[config.mk]
export PLATFORM = asap7
export DESIGN_NAME = hazard_ctl
export DESIGN_NICKNAME = d
export VERILOG_FILES = /design/src/rtl/hazard_ctl_pkg.sv /design/src/rtl/hazard_ctl_load_use.sv /design/src/rtl/hazard_ctl.sv
export SDC_FILE = /design/constraint.sdc
export NUM_CORES = 1
export LEC_CHECK = 0
export ABC_AREA = 0
export BUFFER_PORTS_ARGS = -buffer_cell BUFx2_ASAP7_75t_R
export CAP_MARGIN = 10
export CORE_MARGIN = 1
export CORE_UTILIZATION = 48
export CORNER = WC
export DETAILED_ROUTE_END_ITERATION = 12
export HOLD_SLACK_MARGIN = 2.0
export PLACE_DENSITY = 0.77
export SLEW_MARGIN = 20
export SYNTH_ARGS = -nofsm -noshare
export SYNTH_HDL_FRONTEND = slang
export SYNTH_SLANG_ARGS = --single-unit
[constraint.sdc]
# times in ps, capacitances in fF
create_clock -name clk -period 500 [get_ports clk]
set_clock_uncertainty 5 [all_clocks]
set_input_delay 75 -clock clk [delete_from_list [all_inputs] [get_ports clk]]
set_output_delay 75 -clock clk [all_outputs]
set_load 2 [all_outputs]
[src/rtl/hazard_ctl_pkg.sv]
// Shared pipeline package: FSM encodings, timeout default and the
// control-bundle type used by the hazard controller.
package hazard_ctl_pkg;

   // FSM state encodings (kept as plain constants for legacy tools)
   localparam logic [0:0] ST_RUN      = 1'b0;
   localparam logic [0:0] ST_MEM_WAIT = 1'b1;

   // Default maximum MEM_WAIT length before mem_timeout sets
   localparam int TIMEOUT_CYCLES_DEF = 255;

   // Width and ceiling of the stall counter
   localparam int          STALL_W   = 16;
   localparam logic [15:0] STALL_MAX = 16'hFFFF;

   // Pipeline control bundle produced every cycle
   typedef struct packed {
      logic pc_en;
      logic if_id_en;
      logic id_ex_en;
      logic ex_mem_en;
      logic mem_wb_en;
      logic if_id_flush;
      logic id_ex_flush;
      logic mem_wb_bubble;
   } ctl_t;

   // No-event response: every register loads, nothing is squashed
   function automatic ctl_t ctl_idle();
      ctl_t c;
      c.pc_en         = 1'b1;
      c.if_id_en      = 1'b1;
      c.id_ex_en      = 1'b1;
      c.ex_mem_en     = 1'b1;
      c.mem_wb_en     = 1'b1;
      c.if_id_flush   = 1'b0;
      c.id_ex_flush   = 1'b0;
      c.mem_wb_bubble = 1'b0;
      return c;
   endfunction

endpackage

[src/rtl/hazard_ctl_load_use.sv]
// Load-use comparator: flags an ID instruction that reads the register a
// load in EX is about to write. Writes to $zero never count as a hazard.
module load_use_detect
   import hazard_ctl_pkg::*;
(
   input  logic       ex_mem_read,
   input  logic [4:0] ex_rt,
   input  logic [4:0] id_rs,
   input  logic [4:0] id_rt,
   output logic       hazard
);

   logic dest_nonzero;
   logic src_match;

   // Pure compare of the EX load destination against both ID sources
   always_comb begin
      dest_nonzero = (ex_rt != 5'd0);
      src_match    = (ex_rt == id_rs) || (ex_rt == id_rt);
      hazard       = ex_mem_read && dest_nonzero && src_match;
   end

endmodule

[src/rtl/hazard_ctl.sv]
// Pipeline hazard controller: memory-wait freeze, load-use stall and branch
// flush, with a saturating stall counter and a sticky memory-timeout flag.
//
// Handshake: the MEM stage holds dmem_req high for an access; the access
// completes in any cycle where dmem_ready is also high. A cycle with
// dmem_req=1 and dmem_ready=0 is a wait cycle. Dropping dmem_req without
// ready ends the wait as if ready had been seen.
module hazard_ctl
   import hazard_ctl_pkg::*;
#(
   parameter int TIMEOUT_CYCLES = TIMEOUT_CYCLES_DEF
)(
   input  logic        clk,
   input  logic        rst_n,
   input  logic [4:0]  id_rs,
   input  logic [4:0]  id_rt,
   input  logic        ex_mem_read,
   input  logic [4:0]  ex_rt,
   input  logic        branch_taken,
   input  logic        dmem_req,
   input  logic        dmem_ready,
   output logic        pc_en,
   output logic        if_id_en,
   output logic        id_ex_en,
   output logic        ex_mem_en,
   output logic        mem_wb_en,
   output logic        if_id_flush,
   output logic        id_ex_flush,
   output logic        mem_wb_bubble,
   output logic [15:0] stall_cnt,
   output logic        mem_timeout,
   output logic        fsm_state
);

   // Wait counter just wide enough to hold TIMEOUT_CYCLES (assumed >= 1)
   localparam int WAIT_W = (TIMEOUT_CYCLES < 2) ? 1 : $clog2(TIMEOUT_CYCLES + 1);
   localparam int TO_INT    = TIMEOUT_CYCLES;
   localparam int TO_M1_INT = TIMEOUT_CYCLES - 1;
   localparam logic [WAIT_W-1:0] TO_VAL = TO_INT[WAIT_W-1:0];
   localparam logic [WAIT_W-1:0] TO_M1  = TO_M1_INT[WAIT_W-1:0];

   logic [0:0]        state;
   logic [0:0]        state_nxt;
   logic              mem_wait;
   logic              load_use;
   ctl_t              ctl;
   logic [WAIT_W-1:0] wait_cnt;

   load_use_detect u_load_use (
      .ex_mem_read (ex_mem_read),
      .ex_rt       (ex_rt),
      .id_rs       (id_rs),
      .id_rt       (id_rt),
      .hazard      (load_use)
   );

   // A wait cycle looks the same from RUN or MEM_WAIT: request without ready
   assign mem_wait = dmem_req && !dmem_ready;

   // Priority decode: memory wait > load-use stall > branch flush > idle.
   // A cycle that ends a wait is decoded like RUN, so a zero-wait access
   // or the completing cycle of a wait costs nothing extra.
   always_comb begin
      ctl       = ctl_idle();
      state_nxt = ST_RUN;
      if (mem_wait) begin
         ctl.pc_en         = 1'b0;
         ctl.if_id_en      = 1'b0;
         ctl.id_ex_en      = 1'b0;
         ctl.ex_mem_en     = 1'b0;
         ctl.mem_wb_en     = 1'b1;
         ctl.mem_wb_bubble = 1'b1;
         state_nxt         = ST_MEM_WAIT;
      end else if (load_use) begin
         // Hold PC and IF/ID, drop one bubble into ID/EX
         ctl.pc_en       = 1'b0;
         ctl.if_id_en    = 1'b0;
         ctl.id_ex_flush = 1'b1;
      end else if (branch_taken) begin
         ctl.if_id_flush = 1'b1;
      end
   end

   assign pc_en         = ctl.pc_en;
   assign if_id_en      = ctl.if_id_en;
   assign id_ex_en      = ctl.id_ex_en;
   assign ex_mem_en     = ctl.ex_mem_en;
   assign mem_wb_en     = ctl.mem_wb_en;
   assign if_id_flush   = ctl.if_id_flush;
   assign id_ex_flush   = ctl.id_ex_flush;
   assign mem_wb_bubble = ctl.mem_wb_bubble;
   assign fsm_state     = state;

   // FSM register; reset abandons any wait in progress
   always_ff @(posedge clk or negedge rst_n) begin
      if (!rst_n) begin
         state <= ST_RUN;
      end else begin
         state <= state_nxt;
      end
   end

   // Saturating count of cycles in which the PC was held
   always_ff @(posedge clk or negedge rst_n) begin
      if (!rst_n) begin
         stall_cnt <= '0;
      end else if (!ctl.pc_en && (stall_cnt != STALL_MAX)) begin
         stall_cnt <= stall_cnt + 16'd1;
      end
   end

   // Consecutive wait-cycle counter and sticky timeout; the wait itself
   // is not aborted when the timeout fires
   always_ff @(posedge clk or negedge rst_n) begin
      if (!rst_n) begin
         wait_cnt    <= '0;
         mem_timeout <= 1'b0;
      end else if (mem_wait) begin
         if (wait_cnt != TO_VAL) begin
            wait_cnt <= wait_cnt + 1'b1;
         end
         if (wait_cnt >= TO_M1) begin
            mem_timeout <= 1'b1;
         end
      end else begin
         wait_cnt <= '0;
      end
   end

endmodule

==> results.tsv, run 1 <==
stage	metric	value	unit
routing	post_drt_wl_per_cell	1.43	um
yosys	postSynthAreaPerCell	0.151	um^2
cts	root_buffer	BUFx2	
job	drv_cap	0	
cts	clk_latency	75	ps
worst_setup_path	worstSetupEndpoint	stall_cnt[9]	
placement	dp_cells	274	
yosys	synth_seq_cells	26	
floorplanning	ios	47	
cts	cts-htree-levels	1	
layout	fin_area	29.6	um^2
floorplanning	die_w	8.80	um
global_routing	grt_pass1_vias	1629	
routing	dr_total_vias	1547	
sta	fin_crit	507	ps
sta	setup_ws	-7.00	ps
outcome	violations	negative setup slack	
global_routing	grt_max_degree	27	
sta	rsz0062_at_grt	true	
worst_setup_path	r2r-end	stall_cnt[9]	
worst_setup_path	rrSetupSlack	-7	ps
worst_hold_path	hold_class	primary input to async pin	
sta	final-max-slew-violation-count	0	
layout	instances_no_fill	281	
yosys	syn_area	22.2	um^2
worst_setup_path	required	543	ps
layout	layout-drive-gt1-share	45.1	%
pwr	power	0.130	mW
sta	final-hold-violation-count	0	
routing	drtAntennaViolNets	0	
sta	hold_ws	12.0	ps
worst_setup_path	cp-end-kind	flip-flop	
placement	dp_hpwl	332	um
worst_setup_path	cp.arrival	550	ps
floorplanning	initial_core_util	50.7	%
routing	first_iter_violations	10	
worst_setup_path	reg2reg_depth	6	
layout	area_growth	33.5	%
layout	mostFrequentLayoutCell	BUFx2	
placement	gp_congestion	0.534	
pwr	irDropWorstVdd	1530	uV
yosys	yosys_warnings	1	
routing	firstDrtPassIters	3	
pwr	p_per_area	4390	nW/um^2
layout	insertedDiodeCount	0	
routing	route.detailed.drc	0	
layout	final_cell_mix	62 x BUFx2, 28 x INVx1, 27 x TIEHIx1	
worst_setup_path	r2r_start	stall_cnt[0]	
global_routing	grt_use_total	7.04	%
outcome	status	complete, but fails checks	
floorplanning	die_y	8.80	um
global_routing	grt_pass1_wl	699	um
routing	vias_per_cell	5.51	
sta	fmax	1.97	GHz
worst_setup_path	critPathMaxFanout	6	
cts	clock_sinks	26	
yosys	synthCells	147	
cts	hold_buffers	0	
pwr	p_leak	290	nW
cts	cts_tree	done	
routing	routed_wirelength	403	um
sta	worstMarginPinSlew	172	ps
yosys	synth.distinct_cells	31	
sta	slew-limit-headroom	46.2	%
worst_setup_path	crit_type	flip-flop to flip-flop	
sta	fin_setup_tns	-55.2	ps
global_routing	grt_overflow	0	
sta	fin_crit_sh	101	%
floorplanning	dieArea	77.4	um^2
placement	port_buffers	45	
layout	final_nets	255	
yosys	yosysSeqAreaShare	44.4	%
floorplanning	rows	24	
sta	setup_viol	13	
cts	clkTransAtPathRegs	66	ps
cts	clk_path_buf_depth	2	
floorplanning	core_area	43.7	um^2
cts	cts_buffers	3	
worst_setup_path	start_kind	flip-flop	
worst_setup_path	critPathLaunch	stall_cnt[0]	
placement	dpl_cell_area	28.7	um^2
metrics by stage:
| stage | util [%] | setup slack, ps |
|---|---|---|
| floorplan | - | -59.2 |
| global placement | 65.5 | -3.16 |
| detailed placement | 65.5 | -7.79 |
| CTS | 67.6 | -9.81 |
| global route | 67.7 | -20.5 |
| finish | 67.7 | -7.00 |
sequential cells by signal, indices dropped and copies added, names as in the netlist:
name / flops
stall_cnt: 16
fsm_state: 1
wait_cnt: 8
mem_timeout: 1
synthesized netlist by cell type (all sizes together):
cell | count | area (um^2)
INV | 28 | 1.22
DFFASRHQN | 26 | 9.86
XNOR2 | 12 | 2.07
OR3 | 9 | 0.787
OR4 | 9 | 1.04
XOR2 | 9 | 1.44
BUF | 8 | 0.671
NOR2 | 7 | 0.671
OR5 | 7 | 0.860
AND2 | 4 | 0.350
NAND2 | 4 | 0.350
OA21 | 4 | 0.408
AND3 | 3 | 0.262
AO21 | 3 | 0.262
OR2 | 3 | 0.292
AO221 | 2 | 0.292
AOI22 | 2 | 0.292
NOR3 | 2 | 0.452
AOI21 | 1 | 0.117
OA211 | 1 | 0.117
OA31 | 1 | 0.219
OAI21 | 1 | 0.117
TIEHI | 1 | 0.0437
worst max-delay path, stage by stage (launching register included):
cell         delay (ps)
DFFASRHQNx1         106
OR5x2                91
OR4x2                74
OR4x2                94
NOR3x2               35
OR4x2                43
XNOR2x1              32
worst min path at each step:
stage	startpoint	endpoint	slack, ps	depth (start not counted)
floorplan	rst_n	fsm_state	42	0
global placement	stall_cnt[14]	stall_cnt[14]	85	1
detailed placement	stall_cnt[14]	stall_cnt[14]	86	1
CTS	rst_n	stall_cnt[14]	14	1
global route	rst_n	stall_cnt[14]	13	1
finish	rst_n	stall_cnt[9]	12	1
layout make-up:
type	instances	area, um^2
fillers	254	14.1
multi-input cells	85	10.7
flip-flops and latches	26	9.86
repair buffers	63	4.83
well taps	48	1.40
inverters	28	1.22
tie cells	27	1.18
clock buffers	4	0.394
what timing repair did:
item,in CTS,in global routing
cloned,1,0
setup endpoints to repair,14,16
pin swaps,11,1
resized for setup,4,0
setup buffers,1,1
endpoints found under the hold margin,0,0
kinds of logic after synthesis:
group / synth area share, %
xor gates and xnor gates: 15.8
DFF: 44.4
other: 0.197
and+or+nand+nor: 22.8
buffers and inverters: 8.54
AOI/OAI and AO/OA: 8.21
layer usage:
metal	track usage, %	wire, um	vias to the layer above
M4	3.32	40	24
M7	0	0	-
M1	-	-	610
M2	13.8	133	834
M3	14.7	211	79
M6	0	0	0
M5	2.53	17	0
power by group:
part	internal (mW)	switching [mW]
combinational	0.0262	0.0271
sequential	0.0474	0.00506
clock	0.0101	0.0139
No activity file was read; power rests on OpenSTA's default activity.
==> run 2: changes to the inputs <==
==> constraint.sdc (replaced) <==
# times in ps, capacitances in fF
create_clock -name clk -period 500 [get_ports clk]
set_clock_uncertainty 5 [all_clocks]
set_input_delay 25 -clock clk [delete_from_list [all_inputs] [get_ports clk]]
set_output_delay 25 -clock clk [all_outputs]
set_load 2 [all_outputs]
==> run 2 against run 1 <==
Effect of this change:
- die area is the same
- utilization shrank 1.6 points
- sequential share of layout area rose by 0.79 points
- flip-flop and latch count is the same
- critical path depth unchanged
- design area decreased by 2.3%
- combinational power shrank 1%
- critical endpoint unchanged
- power shrank 5.4%
- count of clock-buffer cells in the layout fell by 1
- the run still ends with negative setup slack unresolved
==> results.tsv, run 2 (same netlist as run 1, synthesis figures left out) <==
stage	metric	value	unit
cts	root_buffer	BUFx2	
worst_setup_path	crit_type	flip-flop to flip-flop	
worst_setup_path	start_kind	flip-flop	
pwr	power.internal	0.0777	mW
layout	instances_no_fill	277	
placement	dpl_cell_area	28.0	um^2
worst_setup_path	critPathMaxFanout	6	
worst_hold_path	hold_class	primary input to async pin	
cts	clkTransAtPathRegs	61	ps
placement	port_buffers	45	
pwr	p_clk_share	14.5	%
sta	slew-limit-headroom	45.7	%
cts	clk_latency	72	ps
pwr	p_leak	277	nW
pwr	pwr-share-comb	42.9	%
pwr	p_per_area	4250	nW/um^2
routing	firstDrtPassIters	3	
layout	fin_area	28.9	um^2
sta	fin_crit_sh	102	%
worst_setup_path	crit_path_top_delay_cell	DFFASRHQNx1	
floorplanning	dieArea	77.4	um^2
cts	clock_sinks	26	
routing	dr_total_vias	1503	
outcome	status	complete, but fails checks	
layout	post-route-util	66.2	%
routing	drtAntennaViolNets	0	
pwr	swShare	36.5	%
worst_setup_path	required	541	ps
worst_setup_path	critPathLaunch	stall_cnt[0]	
pwr	irDropWorstVdd	1210	uV
sta	fmax	1.97	GHz
pwr	p_seq_share	42.6	%
sta	setup_ws	-7.62	ps
worst_setup_path	worstSetupEndpoint	stall_cnt[9]	
pwr	power	0.123	mW
layout	multiInputGateArea	10.6	um^2
layout	largest_register	stall_cnt	
worst_setup_path	critPathBufInv	0	
layout	largest_register_ffs	16	
worst_setup_path	r2r_start	stall_cnt[0]	
worst_setup_path	crit_cells	6	
layout	register_area	9.86	um^2
floorplanning	die_w	8.80	um
global_routing	grt_max_degree	27	
cts	cts_buffers	3	
floorplanning	ios	47	
layout	final_cell_mix	62 x BUFx2, 28 x INVx1, 27 x TIEHIx1	
routing	wl_m3	203	um
sta	fin_setup_tns	-61.0	ps
placement	dp_cells	267	
layout	insertedDiodeCount	0	
worst_setup_path	cp-end-kind	flip-flop	
worst_setup_path	rrSetupSlack	-8	ps
layout	layout-drive-gt1-share	43.7	%
sta	worstMarginPinSlew	174	ps
worst_setup_path	path_cells	OR5x2 > OR4x2 > OR4x2 > NOR3x2 > OR4x2 > XNOR2x1	
floorplanning	initial_core_util	50.7	%
routing	vias_per_cell	5.43	
routing	first_iter_violations	13	
placement	dp_hpwl	326	um
routing	dr_wl_m4	43	um
cts	cts_tree	done	
routing	highest_layer	M5	
worst_setup_path	reg2reg_depth	6	
global_routing	grt_use_total	6.83	%
floorplanning	core_area	43.7	um^2
sta	setup_viol	12	
layout	area_growth	30.4	%
routing	post_drt_wl_per_cell	1.43	um
placement	gp_congestion	0.525	
routing	routed_wirelength	395	um
global_routing	grt_pass1_vias	1604	
sta	final-max-slew-violation-count	0	
layout	reg_top3	stall_cnt x16, wait_cnt x8	
floorplanning	die_y	8.80	um
layout	mostFrequentLayoutCell	BUFx2	
pwr	switchingPower	0.0449	mW
worst_setup_path	cp.arrival	548	ps
layout	final_nets	252	
routing	route.detailed.drc	0	
job	drv_cap	0	
worst_setup_path	cp_common_cell	OR4x2	
global_routing	grt_pass1_wl	673	um
worst_setup_path	r2r-end	stall_cnt[9]	
sta	final-hold-violation-count	0	
cts	clk_path_buf_depth	2	
floorplanning	rows	24	
routing	wl_m2	126	um
worst_setup_path	slowest_delay	107	ps
global_routing	grt_overflow	0	
sta	rsz0062_at_grt	true	
layout	nFillCells	267	
cts	cts-htree-levels	1	
worst_setup_path	critPathTopFamily	simple AND/OR/NAND/NOR gates	
sta	fin_crit	508	ps
outcome	violations	negative setup slack	
-- run 2: cell types whose count changed in the layout (fill, tap and decap cells not counted), sizes merged --
cell	previous run	this run
BUF	67	63
-- run 2: power groups by stage --
stage | Sequential, mW | Clock [mW] | Combinational (mW)
6_report | 0.0523 | 0.0179 | 0.0527
5_1_grt | 0.0529 | 0.0197 | 0.0559
3_5_place_dp | 0.0534 | 0 | 0.0518
4_1_cts | 0.0522 | 0.0186 | 0.0524
2_1_floorplan | 0.0553 | 0 | 0.0296
3_3_place_gp | 0.0534 | 0 | 0.0512
-- run 2: worst min path at each step --
stage,cells after the start,startpoint,end,slack [ps]
after floorplan,0,rst_n,fsm_state,-8
after global placement,1,rst_n,stall_cnt[14],57
after detailed placement,1,rst_n,stall_cnt[14],59
after CTS,3,rst_n,stall_cnt[14],10
after global routing,3,rst_n,stall_cnt[14],9
final,3,rst_n,stall_cnt[14],8
-- run 2: area by class of cell --
type	count	area share [%]
multi-input cells	85	36.7
flip-flops and latches	26	34.1
repair buffers	60	15.4
well taps	48	4.84
inverters	28	4.23
tie cells	27	4.08
clock buffers	3	0.756
-- run 2: through the flow --
step / setup WS [ps] / hold WS (ps)
floorplan: -59.2 / -8.25
global placement: -3.36 / 57.5
detailed placement: -8.62 / 59.4
CTS: -6.14 / 10.2
global route: -19.8 / 8.68
finish: -7.62 / 8.34
-- run 2: per-layer routing --
layer / up-vias / GRT usage, %
M6: 0 / 0
M1: 604 / -
M3: 86 / 14.7
M7: - / 0
M4: 27 / 3.11
M2: 786 / 12.5
M5: 0 / 2.92
-- run 2: worst reg2reg max path, delay by kind of cell (launching register included) --
family           cells  stage delay, ps
flip-flops           1             107
AND/OR/NAND/NOR      5             337
XOR/XNOR             1              32
-- run 2: timing repair --
item                                    4_1_cts  5_1_grt
hold buffers                                  4        0
setup buffers                                 1        1
endpoints found under the hold margin        27        0
pin swaps                                     5        4
endpoints found under the setup margin       12       14
gates resized for setup                       3        0
gates cloned                                  1        0
